<file path="config.mk">
export PLATFORM = ihp-sg13g2
export DESIGN_NAME = bit_serializer
export DESIGN_NICKNAME = d
export VERILOG_FILES = /design/src/rtl/bit_serializer.sv
export SDC_FILE = /design/constraint.sdc
export NUM_CORES = 1
export LEC_CHECK = 0
export BUFFER_PORTS_ARGS = -buffer_cell sg13g2_buf_2
export CAP_MARGIN = 10
export CELL_PAD_IN_SITES_DETAIL_PLACEMENT = 0
export CELL_PAD_IN_SITES_GLOBAL_PLACEMENT = 1
export CORE_ASPECT_RATIO = 0.75
export CORE_MARGIN = 20
export CORE_UTILIZATION = 25
export CTS_CLUSTER_DIAMETER = 60
export CTS_CLUSTER_SIZE = 5
export DETAILED_ROUTE_END_ITERATION = 16
export GPL_ROUTABILITY_DRIVEN = 0
export PLACE_DENSITY_LB_ADDON = 0.1
export SYNTH_ARGS = -nofsm -noshare
export SYNTH_HDL_FRONTEND = slang
export SYNTH_SLANG_ARGS = --single-unit
export TNS_END_PERCENT = 1
</file>
<file path="constraint.sdc">
create_clock -name Clock -period 1.2 [get_ports Clock]
set_clock_uncertainty 0.2 [all_clocks]
set_input_delay 0.12 -clock Clock [delete_from_list [all_inputs] [get_ports Clock]]
set_output_delay 0.12 -clock Clock [all_outputs]
set_load 0.005 [all_outputs]
</file>
<file path="src/rtl/bit_serializer.sv">
// Parallel-to-serial front end for the Mealy sequence detectors: WIDTH-bit words in
// over valid/ready, one bit per clock out on w, with a one-word holding register.
module bit_serializer #(
  parameter int unsigned WIDTH     = 8,
  parameter bit          MSB_FIRST = 1'b1,
  parameter bit          IDLE_BIT  = 1'b0
) (
  input  logic             Clock,
  input  logic             Reset,
  input  logic [WIDTH-1:0] data_in,
  input  logic             load_valid,
  output logic             load_ready,
  output logic             w,
  output logic             w_valid,
  output logic             frame_start,
  output logic             busy
);

  localparam int unsigned CW = (WIDTH > 1) ? $clog2(WIDTH) : 1;
  localparam logic [CW-1:0] LAST = CW'(WIDTH - 1);

  typedef enum logic {IDLE = 1'b0, SHIFT = 1'b1} state_t;

  state_t           state, state_n;
  logic [WIDTH-1:0] shreg;
  logic [WIDTH-1:0] hold, hold_n;
  logic             hold_full, hold_full_n;
  logic [CW-1:0]    cnt;
  logic             accept_c;
  logic             last_c;
  logic             load_c;
  logic             shift_c;
  logic [WIDTH-1:0] load_word_c;

  // Bit that leaves first from a word, and what remains after it has been sent.
  function automatic logic first_bit(input logic [WIDTH-1:0] word);
    return MSB_FIRST ? word[WIDTH-1] : word[0];
  endfunction

  function automatic logic [WIDTH-1:0] rest_bits(input logic [WIDTH-1:0] word);
    return MSB_FIRST ? {word[WIDTH-2:0], 1'b0} : {1'b0, word[WIDTH-1:1]};
  endfunction

  assign accept_c = load_valid & load_ready;
  assign last_c   = (cnt == LAST);

  // Next-state decode: new frame load, in-frame shift, or hold capture.
  always_comb begin
    state_n     = state;
    hold_n      = hold;
    hold_full_n = hold_full;
    load_c      = 1'b0;
    shift_c     = 1'b0;
    load_word_c = data_in;
    case (state)
      IDLE: begin
        if (accept_c) begin
          load_c  = 1'b1;
          state_n = SHIFT;
        end
      end
      SHIFT: begin
        if (last_c) begin
          if (hold_full) begin
            load_c      = 1'b1;
            load_word_c = hold;
            hold_full_n = 1'b0;
          end else if (accept_c) begin
            // Word arriving on the last-bit edge skips the holding register.
            load_c = 1'b1;
          end else begin
            state_n = IDLE;
          end
        end else begin
          shift_c = 1'b1;
          if (accept_c) begin
            hold_n      = data_in;
            hold_full_n = 1'b1;
          end
        end
      end
      default: state_n = IDLE;
    endcase
  end

  always_ff @(posedge Clock or posedge Reset) begin
    if (Reset) begin
      state       <= IDLE;
      shreg       <= '0;
      hold        <= '0;
      hold_full   <= 1'b0;
      cnt         <= '0;
      w           <= IDLE_BIT;
      w_valid     <= 1'b0;
      frame_start <= 1'b0;
      busy        <= 1'b0;
      load_ready  <= 1'b1;
    end else begin
      state       <= state_n;
      hold        <= hold_n;
      hold_full   <= hold_full_n;
      load_ready  <= !hold_full_n;
      busy        <= (state_n == SHIFT) | hold_full_n;
      frame_start <= load_c;
      if (load_c) begin
        shreg   <= rest_bits(load_word_c);
        w       <= first_bit(load_word_c);
        w_valid <= 1'b1;
        cnt     <= '0;
      end else if (shift_c) begin
        shreg   <= rest_bits(shreg);
        w       <= first_bit(shreg);
        w_valid <= 1'b1;
        cnt     <= cnt + CW'(1);
      end else begin
        w       <= IDLE_BIT;
        w_valid <= 1'b0;
        cnt     <= '0;
      end
    end
  end

endmodule
</file>
==> results_dict.tcl <==
set metrics [dict create \
    crit_type "flip-flop to flip-flop" \
    cpMaxStageDelayCell "dfrbpq_2" \
    cts_buffers 5 \
    worstReg2RegStart "cnt[0]" \
    first_global_vias 910 \
    final_nets 150 \
    fp.coreArea_um2 7410 \
    max_cap_viol_count 0 \
    gr-usage-all-layers 0.0319 \
    metal2_length_mm 1.84 \
    wl_metal4_um 18 \
    p_per_area_nw_per_um2 1220 \
    wl_mm 3.65 \
    cp_data_required_time_ps 1080 \
    synth.mux.area_fraction 0.0812 \
    fillers 485 \
    p_leak_uw 0.328 \
    wl_metal3_mm 1.79 \
    worstPathCellList "and3_1 -> nand2_2 -> buf_1 -> buf_1 -> mux2_1 -> a21o_1" \
    setup-violations-final 0 \
    die_x_um 144 \
    first_pass_iters 4 \
    hold_start "load_valid" \
    final_cell_mix "dfrbpq_1 (20), buf_2 (17), o21ai_1 (14)" \
    grt_max_degree 9 \
    synthDistinctLibCells 22 \
    syn2layout_area_growth_pct 19.8 \
    htree_levels 2 \
    wire_per_inst_um 26.7 \
    setup_ws_ps 36.7 \
    hold_violations 0 \
    ys_seq_elements 24 \
    dp_hpwl_mm 2.77 \
    crit_path_frequent_cell "buf_1" \
    cts_tree "built" \
    cts_sinks 24 \
    slew_headroom 0.907 \
    worst_setup_hold_path_clk_slew_ps 50 \
    post-route-period-util 0.969 \
    routed_via_density 5.91 \
    vias 809 \
    synth_compound_gate_area_share 0.129 \
    regToRegEndpoint "w" \
    outcome "finished, final reports clean" \
    critical_path.endpoint "w" \
    num_antenna_cells 0 \
    synth_comb_area_leader "simple AND/OR/NAND/NOR gates" \
    nWellTaps 0 \
    die_h_um 118 \
    netlist_top_cells_area "dfrbpq_1 (58%), mux2_1 (8.1%), o21ai_1 (6.3%), and2_1 (5.0%), buf_8 (4.7%)" \
    cp-startpoint "cnt[0]" \
    stdcell_count 137 \
    crit_arrival_ps 1040 \
    cp_num_buf_inv 2 \
    rsz0062_at_grt "yes" \
    final_common_cell "dfrbpq_1" \
    rows 19 \
    slowest_delay_ps 210 \
    layout_min_cycle_time_ps 1160 \
    dieArea_um2 16900 \
    synth_cells 97 \
    yosysSeqAreaShare 0.585 \
    clock_latency_ps 190 \
    slew_viol_final 0 \
    drv_fanout 0 \
    syn-num-nets 108 \
    clock_path_buffers 2 \
    irDropWorstVdd_mv 5.84 \
    start_util 0.271 \
    hp-class "input pin to flip-flop" \
    worst_slew_pin_slew_ps 233 \
    crit_fanout 6 \
    io_pins 16 \
    synth-xor-area-share 0.0144 \
    syn-cell-area_um2 2010 \
    end_kind "flip-flop" \
    ys_warn_count 1 \
    grt_pass1_wl_mm 5.72 \
    gr-total-overflow 0 \
    io_buffers 15 \
    drc_errors 0 \
    drt.antenna.violating_nets 0 \
    critical_path.startpoint_type "flip-flop" \
    p_total_uw 2930 \
    reg2reg_depth 6 \
    drt_iter0_drc 26 \
    dpl_worst_slack_ps -6.55 \
    cts_root_buf "buf_4" \
    max_freq_ghz 0.860 \
    drive_gt1_frac 0.219 \
    synth_top_area_frac 0.585 \
    placed_cells 118 \
    cp.depth 6 \
    r2r_setup_slack_ps 40 \
    antenna_found_initial 0 \
    crit_family "simple AND/OR/NAND/NOR gates" \
    synthSimpleGateAreaFrac 0.131 \
    avgSynthCellArea_um2 20.7 \
    yosysTopAreaCell "dfrbpq_1" \
]
[state kept, by name, indices dropped and copies added, names as in the netlist]
name	count
shreg	7
busy	1
w_valid	1
hold	8
cnt	3
w	1
hold_full	1
frame_start	1
load_ready	1
[worst min path at each step]
stage | to | slack, ps | cells after the start
global placement | shreg[3] | 80 | 2
CTS | busy | 50 | 3
detailed placement | shreg[3] | 80 | 2
global route | busy | 60 | 3
finish | busy | 60 | 3
floorplan | hold[0] | 50 | 1
[worst reg2reg max path, delay by kind of cell, from the launching register on]
kind	cells	stage delay (ps)
compound gates	1	110
buf+inv	2	160
mux	1	120
simple gates	2	250
flops	1	210
[Yosys cell counts (all sizes together)]
cell type	n
a21o	2
a21oi	1
a221oi	6
a22oi	1
and2	11
and3	1
buf	5
dfrbpq	24
inv	3
mux2	9
nand2	11
nand3	1
nor2	2
nor2b	2
o21ai	14
or2	1
or3	1
xnor2	1
xor2	1
[cell type report]
| cell class | instances | area [um2] | area share |
|---|---|---|---|
| Clock buffer | 5 | 72.6 | 0.0301 |
| Inverter | 3 | 16.3 | 0.00678 |
| Multi-Input combinational cell | 65 | 717 | 0.298 |
| Sequential cell | 24 | 1180 | 0.491 |
| Timing Repair Buffer | 40 | 419 | 0.174 |
[cells by family after synthesis]
family                    Yosys count
AOI/OAI and AO/OA                  24
xor gates and xnor gates            2
buffers and inverters               8
DFF                                24
muxes                               9
and+or+nand+nor                    30
[timing repair]
action / CTS / global route
endpoints found under the hold margin: 10 / 0
hold buffers: 9 / 0
setup buffers: 0 / 5
resized for setup: 1 / 5
setup endpoints to repair: 2 / 6
pin swaps: 2 / 10
[metrics by stage]
stage,TNS [ps],hold slack (ps),util,instance area [um2]
floorplan,0,51.2,-,2010
global placement,0,76.5,0.289,2140
CTS,0,52.9,0.319,2360
finish,0,61.8,0.325,2410
global route,-59.9,63.0,0.325,2410
detailed placement,-6.55,82.9,0.289,2140
[where the power goes]
part	total [uW]	switching, uW	internal [uW]
registers	1700	116	1580
logic	904	449	455
clock network	329	175	154
[layer usage]
| layer | up-vias | GRT usage | share of wire |
|---|---|---|---|
| Metal3 | 6 | 0.0576 | 0.49 |
| Metal5 | - | 0 | 0 |
| Metal4 | 0 | 0 | 0.0049 |
| Metal2 | 366 | 0.0710 | 0.50 |
| Metal1 | 437 | - | - |
Note: power is estimated with default switching activity, not from simulation.
